`config.mk`:
```
export PLATFORM = ihp-sg13g2
export DESIGN_NAME = multicycle_controller
export DESIGN_NICKNAME = d
export VERILOG_FILES = /design/src/rtl/multicycle_controller.sv
export SDC_FILE = /design/constraint.sdc
export NUM_CORES = 1
export LEC_CHECK = 0
export ABC_CLOCK_PERIOD_IN_PS = 1750
export CORE_MARGIN = 20
export CORE_UTILIZATION = 44
export CTS_BUF_LIST = sg13g2_buf_4 sg13g2_buf_8
export CTS_CLUSTER_DIAMETER = 50
export DETAILED_ROUTE_END_ITERATION = 6
export DONT_BUFFER_PORTS = 1
export GPL_TIMING_DRIVEN = 0
export SYNTH_ARGS = -nofsm -noshare
export SYNTH_HDL_FRONTEND = slang
export SYNTH_SLANG_ARGS = --single-unit
```
`constraint.sdc`:
```
create_clock -name clk_i -period 1.75 [get_ports clk_i]
set_clock_uncertainty 0.1 [all_clocks]
set_input_delay 0 -clock clk_i [delete_from_list [all_inputs] [get_ports clk_i]]
set_output_delay 0 -clock clk_i [all_outputs]
set_load 0.005 [all_outputs]
```
`src/rtl/multicycle_controller.sv`:
```
// multicycle_controller
// Main control FSM for the multi-cycle RV32 core. Steps the shared datapath
// through FETCH/DECODE/EXEC/MEM/WB one instruction at a time, decoding from
// the IR opcode/funct3. It waits on the memory ready handshake, traps on bus
// timeouts and illegal opcodes, and counts retired instructions.
//
// state  | meaning
// -------+-------------------------------------------------------------
// FETCH  | imem_re high; on mem_ready latch IR/old_pc and advance PC by 4
// DECODE | one idle cycle while the IR settles; choose EXEC, WB or TRAP
// EXEC   | ALU operand select; branches and jumps finish here
// MEM    | hold dmem_re (load) or dmem_we (store) until mem_ready
// WB     | register file write; instruction retires
// TRAP   | all strobes low, trap high; left only through rst
//
// Every output is forced to 0 while rst_i is high, so a reset in the middle
// of an instruction cannot leave a partial register or memory write behind.

module multicycle_controller #(
  parameter int MEM_TIMEOUT = 16,
  parameter int CNT_W       = 32
) (
  input  logic             clk_i,
  input  logic             rst_i,
  input  logic [6:0]       opcode_i,
  input  logic [2:0]       funct3_i,
  input  logic             branch_taken_i,
  input  logic             mem_ready_i,
  output logic             imem_re_o,
  output logic             ir_we_o,
  output logic             pc_we_o,
  output logic [1:0]       pc_src_o,
  output logic             alu_src_a_o,
  output logic             alu_src_b_o,
  output logic             rf_we_o,
  output logic             dmem_re_o,
  output logic             dmem_we_o,
  output logic [2:0]       state_o,
  output logic             instr_done_o,
  output logic             trap_o,
  output logic [1:0]       trap_cause_o,
  output logic [CNT_W-1:0] instret_o
);

  // State encoding is visible on state_o, so these values are fixed.
  localparam logic [2:0] S_FETCH  = 3'd0;
  localparam logic [2:0] S_DECODE = 3'd1;
  localparam logic [2:0] S_EXEC   = 3'd2;
  localparam logic [2:0] S_MEM    = 3'd3;
  localparam logic [2:0] S_WB     = 3'd4;
  localparam logic [2:0] S_TRAP   = 3'd7;

  // Opcode map shared with the rest of the core.
  localparam logic [6:0] OPCODE_R_TYPE = 7'b0110011;
  localparam logic [6:0] OPCODE_I_TYPE = 7'b0010011;
  localparam logic [6:0] OPCODE_S_TYPE = 7'b0100011;
  localparam logic [6:0] OPCODE_B_TYPE = 7'b1100011;
  localparam logic [6:0] OPCODE_J_TYPE = 7'b1101111;
  localparam logic [6:0] OPCODE_U_TYPE = 7'b0110111;
  localparam logic [2:0] FUNCT3_LW     = 3'b010;

  localparam logic [1:0] PC_SRC_SEQ    = 2'b00;
  localparam logic [1:0] PC_SRC_BRANCH = 2'b01;
  localparam logic [1:0] PC_SRC_JUMP   = 2'b10;

  localparam logic [1:0] CAUSE_NONE    = 2'b00;
  localparam logic [1:0] CAUSE_ILLEGAL = 2'b01;
  localparam logic [1:0] CAUSE_TIMEOUT = 2'b10;

  // The wait counter only has to reach MEM_TIMEOUT-1; the trap fires on the
  // next stalled cycle instead of counting further.
  localparam int              WAIT_W    = $clog2(MEM_TIMEOUT);
  localparam logic [WAIT_W-1:0] WAIT_LAST = WAIT_W'(MEM_TIMEOUT - 1);

  logic [2:0]       state_q,      state_d;
  logic [WAIT_W-1:0] wait_cnt_q,  wait_cnt_d;
  logic [1:0]       trap_cause_q, trap_cause_d;
  logic [CNT_W-1:0] instret_q,    instret_d;

  logic       is_r, is_i, is_s, is_b, is_j, is_u;
  logic       is_load;
  logic       wait_expired;
  logic [1:0] cause_new;

  logic       imem_re, ir_we, pc_we, alu_src_a, alu_src_b;
  logic       rf_we, dmem_re, dmem_we, instr_done;
  logic [1:0] pc_src;

  assign is_r    = (opcode_i == OPCODE_R_TYPE);
  assign is_i    = (opcode_i == OPCODE_I_TYPE);
  assign is_s    = (opcode_i == OPCODE_S_TYPE);
  assign is_b    = (opcode_i == OPCODE_B_TYPE);
  assign is_j    = (opcode_i == OPCODE_J_TYPE);
  assign is_u    = (opcode_i == OPCODE_U_TYPE);
  assign is_load = is_i && (funct3_i == FUNCT3_LW);

  // A ready in the last allowed cycle still wins over the timeout.
  assign wait_expired = !mem_ready_i && (wait_cnt_q == WAIT_LAST);

  // Next-state selection and the trap cause that accompanies a trap entry.
  always_comb begin
    state_d   = state_q;
    cause_new = CAUSE_NONE;
    case (state_q)
      S_FETCH: begin
        if (mem_ready_i) begin
          state_d = S_DECODE;
        end else if (wait_expired) begin
          state_d   = S_TRAP;
          cause_new = CAUSE_TIMEOUT;
        end
      end
      S_DECODE: begin
        if (is_r || is_i || is_s || is_b || is_j) begin
          state_d = S_EXEC;
        end else if (is_u) begin
          state_d = S_WB;
        end else begin
          state_d   = S_TRAP;
          cause_new = CAUSE_ILLEGAL;
        end
      end
      S_EXEC: begin
        if (is_r) begin
          state_d = S_WB;
        end else if (is_i) begin
          state_d = is_load ? S_MEM : S_WB;
        end else if (is_s) begin
          state_d = S_MEM;
        end else if (is_b || is_j) begin
          state_d = S_FETCH;
        end else begin
          // IR changed under us after DECODE; treat it as an illegal opcode.
          state_d   = S_TRAP;
          cause_new = CAUSE_ILLEGAL;
        end
      end
      S_MEM: begin
        if (mem_ready_i) begin
          state_d = is_s ? S_FETCH : S_WB;
        end else if (wait_expired) begin
          state_d   = S_TRAP;
          cause_new = CAUSE_TIMEOUT;
        end
      end
      S_WB: begin
        state_d = S_FETCH;
      end
      S_TRAP: begin
        state_d = S_TRAP;
      end
      default: begin
        state_d = S_FETCH;
      end
    endcase
  end

  // Datapath strobes decoded from the current state and live handshakes.
  always_comb begin
    imem_re    = 1'b0;
    ir_we      = 1'b0;
    pc_we      = 1'b0;
    pc_src     = PC_SRC_SEQ;
    alu_src_a  = 1'b0;
    alu_src_b  = 1'b0;
    rf_we      = 1'b0;
    dmem_re    = 1'b0;
    dmem_we    = 1'b0;
    instr_done = 1'b0;
    case (state_q)
      S_FETCH: begin
        imem_re = 1'b1;
        if (mem_ready_i) begin
          ir_we  = 1'b1;
          pc_we  = 1'b1;
          pc_src = PC_SRC_SEQ;
        end
      end
      S_EXEC: begin
        if (is_i || is_s) begin
          alu_src_b = 1'b1;
        end else if (is_b) begin
          pc_we      = branch_taken_i;
          pc_src     = PC_SRC_BRANCH;
          instr_done = 1'b1;
        end else if (is_j) begin
          pc_we      = 1'b1;
          pc_src     = PC_SRC_JUMP;
          instr_done = 1'b1;
        end
      end
      S_MEM: begin
        dmem_we = is_s;
        dmem_re = !is_s;
        if (mem_ready_i && is_s) begin
          instr_done = 1'b1;
        end
      end
      S_WB: begin
        rf_we      = 1'b1;
        instr_done = 1'b1;
      end
      default: begin
      end
    endcase
  end

  // Sticky trap cause: the first trap reason is kept until reset.
  always_comb begin
    trap_cause_d = trap_cause_q;
    if (trap_cause_q == CAUSE_NONE) begin
      trap_cause_d = cause_new;
    end
  end

  // Stall counter restarts whenever FETCH or MEM is (re)entered.
  always_comb begin
    wait_cnt_d = wait_cnt_q;
    if (state_d != state_q) begin
      wait_cnt_d = '0;
    end else if (((state_q == S_FETCH) || (state_q == S_MEM)) && !mem_ready_i) begin
      wait_cnt_d = wait_cnt_q + WAIT_W'(1);
    end
  end

  // Retired count advances on each completing instruction and wraps.
  always_comb begin
    instret_d = instret_q;
    if (instr_done) begin
      instret_d = instret_q + CNT_W'(1);
    end
  end

  // FSM state register.
  always_ff @(posedge clk_i) begin
    if (rst_i) begin
      state_q <= S_FETCH;
    end else begin
      state_q <= state_d;
    end
  end

  // Memory wait counter register.
  always_ff @(posedge clk_i) begin
    if (rst_i) begin
      wait_cnt_q <= '0;
    end else begin
      wait_cnt_q <= wait_cnt_d;
    end
  end

  // Trap cause register.
  always_ff @(posedge clk_i) begin
    if (rst_i) begin
      trap_cause_q <= CAUSE_NONE;
    end else begin
      trap_cause_q <= trap_cause_d;
    end
  end

  // Retired-instruction counter register.
  always_ff @(posedge clk_i) begin
    if (rst_i) begin
      instret_q <= '0;
    end else begin
      instret_q <= instret_d;
    end
  end

  // Outputs are held at zero for the whole reset cycle.
  always_comb begin
    imem_re_o    = imem_re;
    ir_we_o      = ir_we;
    pc_we_o      = pc_we;
    pc_src_o     = pc_src;
    alu_src_a_o  = alu_src_a;
    alu_src_b_o  = alu_src_b;
    rf_we_o      = rf_we;
    dmem_re_o    = dmem_re;
    dmem_we_o    = dmem_we;
    instr_done_o = instr_done;
    state_o      = state_q;
    trap_o       = (state_q == S_TRAP);
    trap_cause_o = trap_cause_q;
    instret_o    = instret_q;
    if (rst_i) begin
      imem_re_o    = 1'b0;
      ir_we_o      = 1'b0;
      pc_we_o      = 1'b0;
      pc_src_o     = 2'b00;
      alu_src_a_o  = 1'b0;
      alu_src_b_o  = 1'b0;
      rf_we_o      = 1'b0;
      dmem_re_o    = 1'b0;
      dmem_we_o    = 1'b0;
      instr_done_o = 1'b0;
      state_o      = 3'd0;
      trap_o       = 1'b0;
      trap_cause_o = 2'b00;
      instret_o    = '0;
    end
  end

endmodule

```
==> results.json, run 1 <==
{
  "run_status": "complete, no violations",
  "ys_seq_area_share_pct": 41.0,
  "finalSetupTns_ns": 0,
  "postRouteAntennaNets": 0,
  "syn_avg_cell_area_um2": 14.6,
  "p_seq_share_pct": 57.6,
  "grt_pass1_wl_um": 17300,
  "slew_viol_final": 0,
  "die_h_um": 146,
  "critPathRequiredTime_ns": 1.65,
  "hold_violations": 0,
  "fin_crit_ns": 1.67,
  "start_util_pct": 45.7,
  "nNetsFinal": 428,
  "fp.dieW_um": 146,
  "grt_pass1_vias": 2514,
  "fin_ws_ns": 0.0797,
  "gp_congestion": 0.508,
  "post_drt_via_cell_ratio": 5.95,
  "rsz0062_at_grt": "no",
  "yosys_most_used_dff": "dfrbpq_1",
  "synth_largest_area_cell": "dfrbpq_1",
  "cellPowerDensity_nw_per_um2": 420,
  "drv_fanout": 0,
  "max_freq_mhz": 599,
  "boundaryPins": 63,
  "num_antenna_cells": 0,
  "core_um2": 10700,
  "area_growth_pct": 15.7,
  "p_switching_w": 0.000636,
  "cts_tree": "done",
  "fin_crit_sh_pct": 95.4,
  "clk_path_buf_depth": 2,
  "hold_ws_ns": 0.00749,
  "post-place-ws_ns": 0.00290,
  "wl_per_cell_um": 26.8,
  "drtIter0Drc": 186,
  "p_int_w": 0.00175,
  "cts.clk_slew.worst_paths_ns": 0.05,
  "synth_area_leaders": "dfrbpq_1 (41%), nor2_1 (8.0%), xnor2_1 (6.2%), nor2b_1 (5.7%), a21oi_1 (3.5%)",
  "report.final.setup_viol": 0,
  "fp.dieArea_um2": 21200,
  "swShare_pct": 26.7,
  "port_buffers": 0,
  "overflow": 0,
  "first_pass_iters": 4,
  "netlist_area_um2": 4900,
  "tightest_slew_ns": 0.280,
  "clockRootBuffer": "buf_4",
  "synth_top_area_share_pct": 41.0,
  "grt_usage_pct": 7.24,
  "netlist_instances": 336,
  "yosys_warnings": 1,
  "clock-sinks": 41,
  "cap_viol_max_count": 0,
  "tap_cells": 0,
  "vias": 2494,
  "power_frac_comb_pct": 23.9,
  "worstSetupStartpointType": "flop",
  "fp-row-count": 27,
  "drc": 0,
  "irDropWorstVdd_mv": 4.63,
  "dpl.hpwl_um": 8650,
  "grt_start_max_net_pins": 9,
  "critPathKind": "flop to output pin",
  "numCtsBuffers": 9,
  "power.share.clock_pct": 18.6,
  "layout-drive-gt1-share_pct": 7.16,
  "hold_path.class": "primary input to flop",
  "h-tree-depth": 3,
  "maxSlewHeadroom_pct": 88.8,
  "p_leak_nw": 328,
  "clkLatencyLatePin_ns": 0.23,
  "routed_wl_um": 11200,
  "ys_types": 34,
  "cp.arrival_ns": 1.57,
  "endpoint_kind": "output pin",
  "cp_max_fo": 8,
  "antenna_found_initial": 0,
  "ys_seq_elements": 41
}
[flip-flops by register name, summed over array words and instances (netlist names)]
name          cells
instret_q        32
trap_cause_q      2
wait_cnt_q        4
state_q           3
[cell families after synthesis]
group	count (synthesis)	share of synthesized area [%]
other	2	0.296
buffers and inverters	33	4.81
xor gates and xnor gates	26	7.70
DFF	41	41.0
and+or+nand+nor	190	35.8
muxes	8	2.96
AOI/OAI and AO/OA	36	7.44
[cell usage after synthesis (2+ instances only)]
master    count
nor3_1       15
buf_4         3
a21oi_1      19
nor2_1       54
o21ai_1       8
nand2_1      14
a21o_1        4
buf_2         2
nand2b_1     10
nand4_1       8
nand3b_1      5
a221oi_1      4
or2_1         4
xnor2_1      21
and4_1        5
or3_1         3
nor4_1       14
nor2b_1      31
and2_1        6
inv_1        16
dfrbpq_1     41
xor2_1        5
mux2_1        8
and3_1        5
buf_1        12
nand3_1      10
nor4_2        2
[cell usage in the layout (no fill, tap or decap), types with 5 or more instances in the layout]
cell type	instances
a21oi_1	19
and2_1	6
and3_1	5
and4_1	5
buf_1	29
buf_2	6
buf_4	13
dfrbpq_1	41
dlygate4sd3_1	5
inv_1	23
mux2_1	8
nand2_1	14
nand2b_1	9
nand3_1	10
nand3b_1	5
nand4_1	8
nor2_1	53
nor2b_1	31
nor3_1	15
nor4_1	10
nor4_2	6
o21ai_1	8
tiehi	41
xnor2_1	21
xor2_1	5
[metrics by stage]
step	std cells	utilization [%]	cell area, µm²	total power, W
after floorplan	376	-	5190	0.00176
after global placement	376	48.4	5190	0.00188
after detailed placement	392	49.5	5310	0.00192
after CTS	413	51.8	5560	0.00237
after global routing	419	52.8	5670	0.00249
final	419	52.8	5670	0.00238
[power by group through the flow]
stage                     logic (W)  registers, W  clock network [W]
final                      0.000569       0.00137           0.000442
after global routing       0.000622       0.00137           0.000496
after CTS                  0.000541       0.00137           0.000455
after detailed placement   0.000529       0.00139                  0
after global placement     0.000486       0.00140                  0
after floorplan            0.000372       0.00138                  0
[worst paths after layout]
check	startpoint	endpoint	slack (ns)	depth (start not counted)
worst max-delay path	state_q[2]	pc_src_o[1]	0.08	6
worst min-delay path	funct3_i[1]	state_q[0]	0.007	4
worst max register to register	state_q[0]	instret_q[14]	0.10	11
worst min register to register	instret_q[29]	instret_q[29]	0.21	2
[layer usage]
layer,wire length [µm],GRT usage (%),vias up
Metal5,0,0,-
Metal4,225,0,0
Metal3,4660,10.8,44
Metal2,6340,19.2,1152
Metal1,-,-,1298
[final cells by class]
type / count / area, µm²
timing repair buffer: 27 / 256
clock buffer: 9 / 131
tie: 42 / 305
buffer: 17 / 149
multi-input combinational: 260 / 2700
sequential: 41 / 2010
fill: 647 / 5060
inverter: 16 / 87.1
clock inverter: 7 / 38.1
[critical path, stage by stage (launching register included)]
cell and delay (ns):
dfrbpq_1 0.19, buf_1 0.14, nand2b_1 0.15, nand2b_2 0.17
nor2_2 0.10, and4_1 0.18, dlygate4sd3_1 0.41
[timing repair]
item | 4_1_cts | 5_1_grt
setup buffers | 0 | 6
pin swaps | 1 | 2
setup endpoints to repair | 2 | 24
hold endpoints to repair | 6 | 0
hold buffers | 5 | 0
resized for setup | 1 | 10
cloned | 0 | 0
Note: power is estimated with default switching activity, not from simulation.
==> run 2: changes to the inputs <==
ABC_CLOCK_PERIOD_IN_PS = 1800   (was 1750)
clock period = 1.8 ns   (was 1.75 ns; I/O delays follow)
==> run 2 against run 1 <==
Against the previous run:
- non-clock buffer count down 2
- global-route usage unchanged
- register-to-register slack about the same
- die area unchanged
- core utilization down 0.66 points
- setup slack better by 0.018 ns
- cell count down 0.48%
- largest power group unchanged
- worst hold slack better by 0.0016 ns
- combinational power down 5.8%
- total power down 3.7%
- largest cell class unchanged
- first-iteration DRC count up 5.9%
==> results.json, run 2 (synthesis gave the netlist of run 1 again) <==
{
  "r2r_end": "instret_q[14]",
  "numPlacedInstances": 392,
  "fin_crit_sh_pct": 94.6,
  "min_from": "opcode_i[6]",
  "start_util_pct": 45.7,
  "min_to": "alu_src_b_o",
  "layout-drive-gt1-share_pct": 5.76,
  "wl_metal4_um": 218,
  "clkLatencyLatePin_ns": 0.23,
  "fp.dieArea_um2": 21200,
  "postLayoutCellArea_um2": 5600,
  "top_register": "instret_q",
  "cellPowerDensity_nw_per_um2": 410,
  "grt_pass1_vias": 2514,
  "grt_start_max_net_pins": 9,
  "final_common_cell": "nor2_1",
  "area_growth_pct": 14.2,
  "drc": 0,
  "vias": 2481,
  "report.final.setup_viol": 0,
  "p_leak_nw": 333,
  "r2r_slack_ns": 0.1,
  "fin_ws_ns": 0.0981,
  "postRouteAntennaNets": 0,
  "finalSetupTns_ns": 0,
  "cts_tree": "done",
  "dpl.hpwl_um": 8650,
  "fp.dieW_um": 146,
  "slew_viol_final": 0,
  "p_total_w": 0.00229,
  "numCtsBuffers": 9,
  "die_h_um": 146,
  "min_delay_path_depth": 2,
  "cp.arrival_ns": 1.71,
  "maxSlewHeadroom_pct": 89.1,
  "antenna_found_initial": 0,
  "run_status": "complete, no violations",
  "core_um2": 10700,
  "instances_no_fill": 417,
  "metal2_length_um": 6260,
  "overflow": 0,
  "clock-sinks": 41,
  "gp_congestion": 0.508,
  "top_regs": "instret_q x32, wait_cnt_q x4, state_q x3",
  "hold_violations": 0,
  "irDropWorstVdd_mv": 4.49,
  "critPathRequiredTime_ns": 1.81,
  "fillers": 650,
  "first_pass_iters": 4,
  "fin_crit_ns": 1.70,
  "post-place-ws_ns": 0.0529,
  "hold_path.class": "primary input to output pin",
  "r2r-start": "state_q[0]",
  "boundaryPins": 63,
  "wl_metal3_um": 4610,
  "post_drt_via_cell_ratio": 5.95,
  "h-tree-depth": 3,
  "worstSetupStartpointType": "flop",
  "cts.clk_slew.worst_paths_ns": 0.05,
  "fp-row-count": 27,
  "clockRootBuffer": "buf_4",
  "grt_pass1_wl_um": 17300,
  "tap_cells": 0,
  "clk_path_buf_depth": 2,
  "drv_fanout": 0,
  "largest_reg_flops": 32,
  "drtIter0Drc": 197,
  "rsz0062_at_grt": "no",
  "tightest_slew_ns": 0.273,
  "endpoint_kind": "flop",
  "critPathKind": "flop to flop",
  "port_buffers": 0,
  "layout_common_cells": "nor2_1 (53), dfrbpq_1 (41), tiehi (41), nor2b_1 (31), buf_1 (28)",
  "routed_wl_um": 11100,
  "placed_cell_area_um2": 5310,
  "rr_worst_depth": 11,
  "max_freq_mhz": 588,
  "multi_input_area_um2": 2650,
  "num_antenna_cells": 0,
  "cp_max_fo": 8,
  "wl_per_cell_um": 26.6,
  "grt_usage_pct": 7.24,
  "seq_area_um2": 2010,
  "nNetsFinal": 426,
  "cap_viol_max_count": 0
}
[run 2: cell count changes in the layout (fill, tap and decap cells not counted)]
| cell | previous run | this run |
|---|---|---|
| nor4_1 | 10 | 14 |
| buf_4 | 13 | 12 |
| nand2b_1 | 9 | 10 |
| buf_1 | 29 | 28 |
| nor4_2 | 6 | 2 |
| nand2b_2 | 1 | 0 |
[run 2: routing by layer]
layer / vias up / global-route usage [%] / part of all wire [%]
Metal1: 1291 / - / -
Metal2: 1138 / 19.2 / 56
Metal3: 52 / 10.8 / 42
Metal4: 0 / 0 / 2.0
Metal5: - / 0 / 0
[run 2: layout make-up]
cell class	count	area share [%]
inverter	16	1.56
sequential	41	35.9
multi-input combinational	260	47.3
tie	42	5.44
clock inverter	7	0.680
buffer	17	2.66
timing repair buffer	25	4.18
clock buffer	9	2.33
[run 2: power by group]
part           internal (W)  switching, W
Sequential          0.00130     0.0000323
Clock              0.000196      0.000230
Combinational      0.000193      0.000343
Total               0.00169      0.000605
[run 2: worst max-delay path: stages (launching register included)]
cell	delay, ns
dfrbpq_1	0.18
buf_2	0.12
nand2_1	0.10
buf_2	0.14
nor2_1	0.08
a221oi_1	0.09
buf_4	0.13
buf_2	0.09
buf_1	0.16
nor4_1	0.20
xnor2_1	0.13
nor2_1	0.04
[run 2: through the flow]
| stage | hold slack (ns) | util (%) |
|---|---|---|
| 6_report | 0.00908 | 52.2 |
| 5_1_grt | 0.0209 | 52.2 |
| 4_1_cts | 0.00354 | 51.8 |
| 3_5_place_dp | -0.0189 | 49.5 |
| 3_3_place_gp | -0.0189 | 48.4 |
| 2_1_floorplan | -0.0347 | - |
[run 2: worst max path at each step]
stage | start | slack (ns) | cells past startpoint | endpoint
2_1_floorplan | instret_q[2] | 0.36 | 6 | instret_q[31]
3_3_place_gp | instret_q[2] | 0.06 | 6 | instret_q[31]
3_5_place_dp | instret_q[1] | 0.05 | 6 | instret_q[31]
4_1_cts | state_q[0] | 0.02 | 11 | instret_q[24]
5_1_grt | state_q[0] | 0.01 | 11 | instret_q[14]
6_report | state_q[0] | 0.1 | 11 | instret_q[14]
[run 2: repair_timing]
action / CTS / global route
setup buffers: 0 / 4
endpoints found under the hold margin: 6 / 0
hold buffers: 5 / 0
gates resized for setup: 0 / 4
setup endpoints to repair: 0 / 25
==> run 3: changes to the inputs <==
MAX_ROUTING_LAYER = Metal4   (was default)
==> run 3 against run 2 <==
Against the previous run:
- core utilization unchanged
- first-iteration DRC count up 0.51%
- die area did not move
- total power grew 0.22%
- largest cell class unchanged
- critical path depth fell by 5
- via count is 0.56% lower
- non-clock buffer count stayed put
- clock-buffer cell count did not move
- clock power is essentially flat
==> results.json, run 3 (synthesis gave the netlist of run 1 again) <==
{
  "hold_violations": 0,
  "clockRootBuffer": "buf_4",
  "finalSetupTns_ns": 0,
  "fp-row-count": 27,
  "p_leak_nw": 333,
  "antenna_found_initial": 0,
  "maxSlewHeadroom_pct": 89.1,
  "run_status": "complete, no violations",
  "grt_pass1_vias": 2538,
  "wl_metal4_um": 140,
  "endpoint_kind": "output pin",
  "tightest_slew_ns": 0.274,
  "gp_congestion": 0.628,
  "fp.dieW_um": 146,
  "first_pass_iters": 4,
  "overflow": 0,
  "cp_max_fo": 8,
  "min_delay_path_depth": 2,
  "worstSetupStartpointType": "flop",
  "fp.dieArea_um2": 21200,
  "critPathRequiredTime_ns": 1.70,
  "final_util_pct": 52.2,
  "p_total_w": 0.00230,
  "dr.max_layer_used": "Metal4",
  "clk_path_buf_depth": 2,
  "layout_common_cells": "nor2_1 (53), dfrbpq_1 (41), tiehi (41), nor2b_1 (31), buf_1 (28)",
  "port_buffers": 0,
  "vias": 2467,
  "rr_worst_depth": 11,
  "cellPowerDensity_nw_per_um2": 411,
  "cp.arrival_ns": 1.61,
  "num_antenna_cells": 0,
  "die_h_um": 146,
  "critPathKind": "flop to output pin",
  "start_util_pct": 45.7,
  "cts.clk_slew.worst_paths_ns": 0.05,
  "grt_usage_pct": 10.1,
  "hold_path.class": "primary input to output pin",
  "final_common_cell": "nor2_1",
  "drv_fanout": 0,
  "top_regs": "instret_q x32, wait_cnt_q x4, state_q x3",
  "post_drt_via_cell_ratio": 5.92,
  "max_freq_mhz": 586,
  "routed_wl_um": 11100,
  "h-tree-depth": 3,
  "cts_tree": "done",
  "wl_metal3_um": 4610,
  "drc": 0,
  "irDropWorstVdd_mv": 4.49,
  "wl_per_cell_um": 26.6,
  "boundaryPins": 63,
  "clkLatencyLatePin_ns": 0.23,
  "top_register": "instret_q",
  "metal2_length_um": 6360,
  "report.final.setup_viol": 0,
  "slew_viol_final": 0,
  "tap_cells": 0,
  "nNetsFinal": 426,
  "largest_reg_flops": 32,
  "rsz0062_at_grt": "no",
  "cap_viol_max_count": 0,
  "dpl.hpwl_um": 8650,
  "area_growth_pct": 14.2,
  "grt_start_max_net_pins": 9,
  "fin_crit_ns": 1.71,
  "postRouteAntennaNets": 0,
  "numCtsBuffers": 9,
  "layout-drive-gt1-share_pct": 5.76,
  "drtIter0Drc": 198,
  "fin_crit_sh_pct": 94.8,
  "clock-sinks": 41,
  "core_um2": 10700,
  "grt_pass1_wl_um": 17300
}
==> run 3: cell counts in the layout (fill, tap and decap cells not counted) <==
Identical to the previous run, type by type.
==> run 3: metal layers <==
layer | vias up | track usage, %
Metal1 | 1294 | -
Metal2 | 1136 | 19.3
Metal3 | 37 | 10.8
Metal4 | 0 | 0
Metal5 | - | -
==> run 3: power breakdown <==
part,switching (W),internal (W),total (W)
clock,0.000232,0.000196,0.000428
sequential,0.0000329,0.00130,0.00133
combinational,0.000346,0.000193,0.000538
==> run 3: what timing repair did <==
item | CTS | global route
setup buffers | 0 | 4
endpoints found under the hold margin | 6 | 0
hold buffers | 5 | 0
endpoints found under the setup margin | 0 | 25
resized for setup | 0 | 4
==> run 3: critical path, stage by stage, from the launching register on <==
cell and delay (ns):
dfrbpq_1 0.19, buf_1 0.14, nand2b_1 0.15, nand2b_1 0.19, nor2_2 0.11, and4_1 0.18, dlygate4sd3_1 0.41
==> run 3: layout make-up <==
cell class / instances / area, µm²
fill: 650 / 5130
multi-input combinational: 260 / 2650
sequential: 41 / 2010
tie: 42 / 305
timing repair buffer: 25 / 234
buffer: 17 / 149
clock buffer: 9 / 131
inverter: 16 / 87.1
clock inverter: 7 / 38.1
==> run 3: worst paths after layout <==
kind | to | slack [ns] | startpoint
setup / recovery | pc_src_o[1] | 0.09 | state_q[2]
hold / removal | alu_src_b_o | 0.009 | opcode_i[6]
setup reg to reg | instret_q[14] | 0.10 | state_q[0]
hold reg to reg | instret_q[29] | 0.21 | instret_q[29]
==> run 3: per-stage QoR <==
stage,instances,hold WS [ns],worst slack (ns),area (µm²)
2_1_floorplan,376,-0.0347,0.361,5190
3_3_place_gp,376,-0.0189,0.0608,5190
3_5_place_dp,392,-0.0189,0.0529,5310
4_1_cts,413,0.00354,0.0249,5560
5_1_grt,417,0.0209,0.0101,5600
6_report,417,0.00910,0.0931,5600
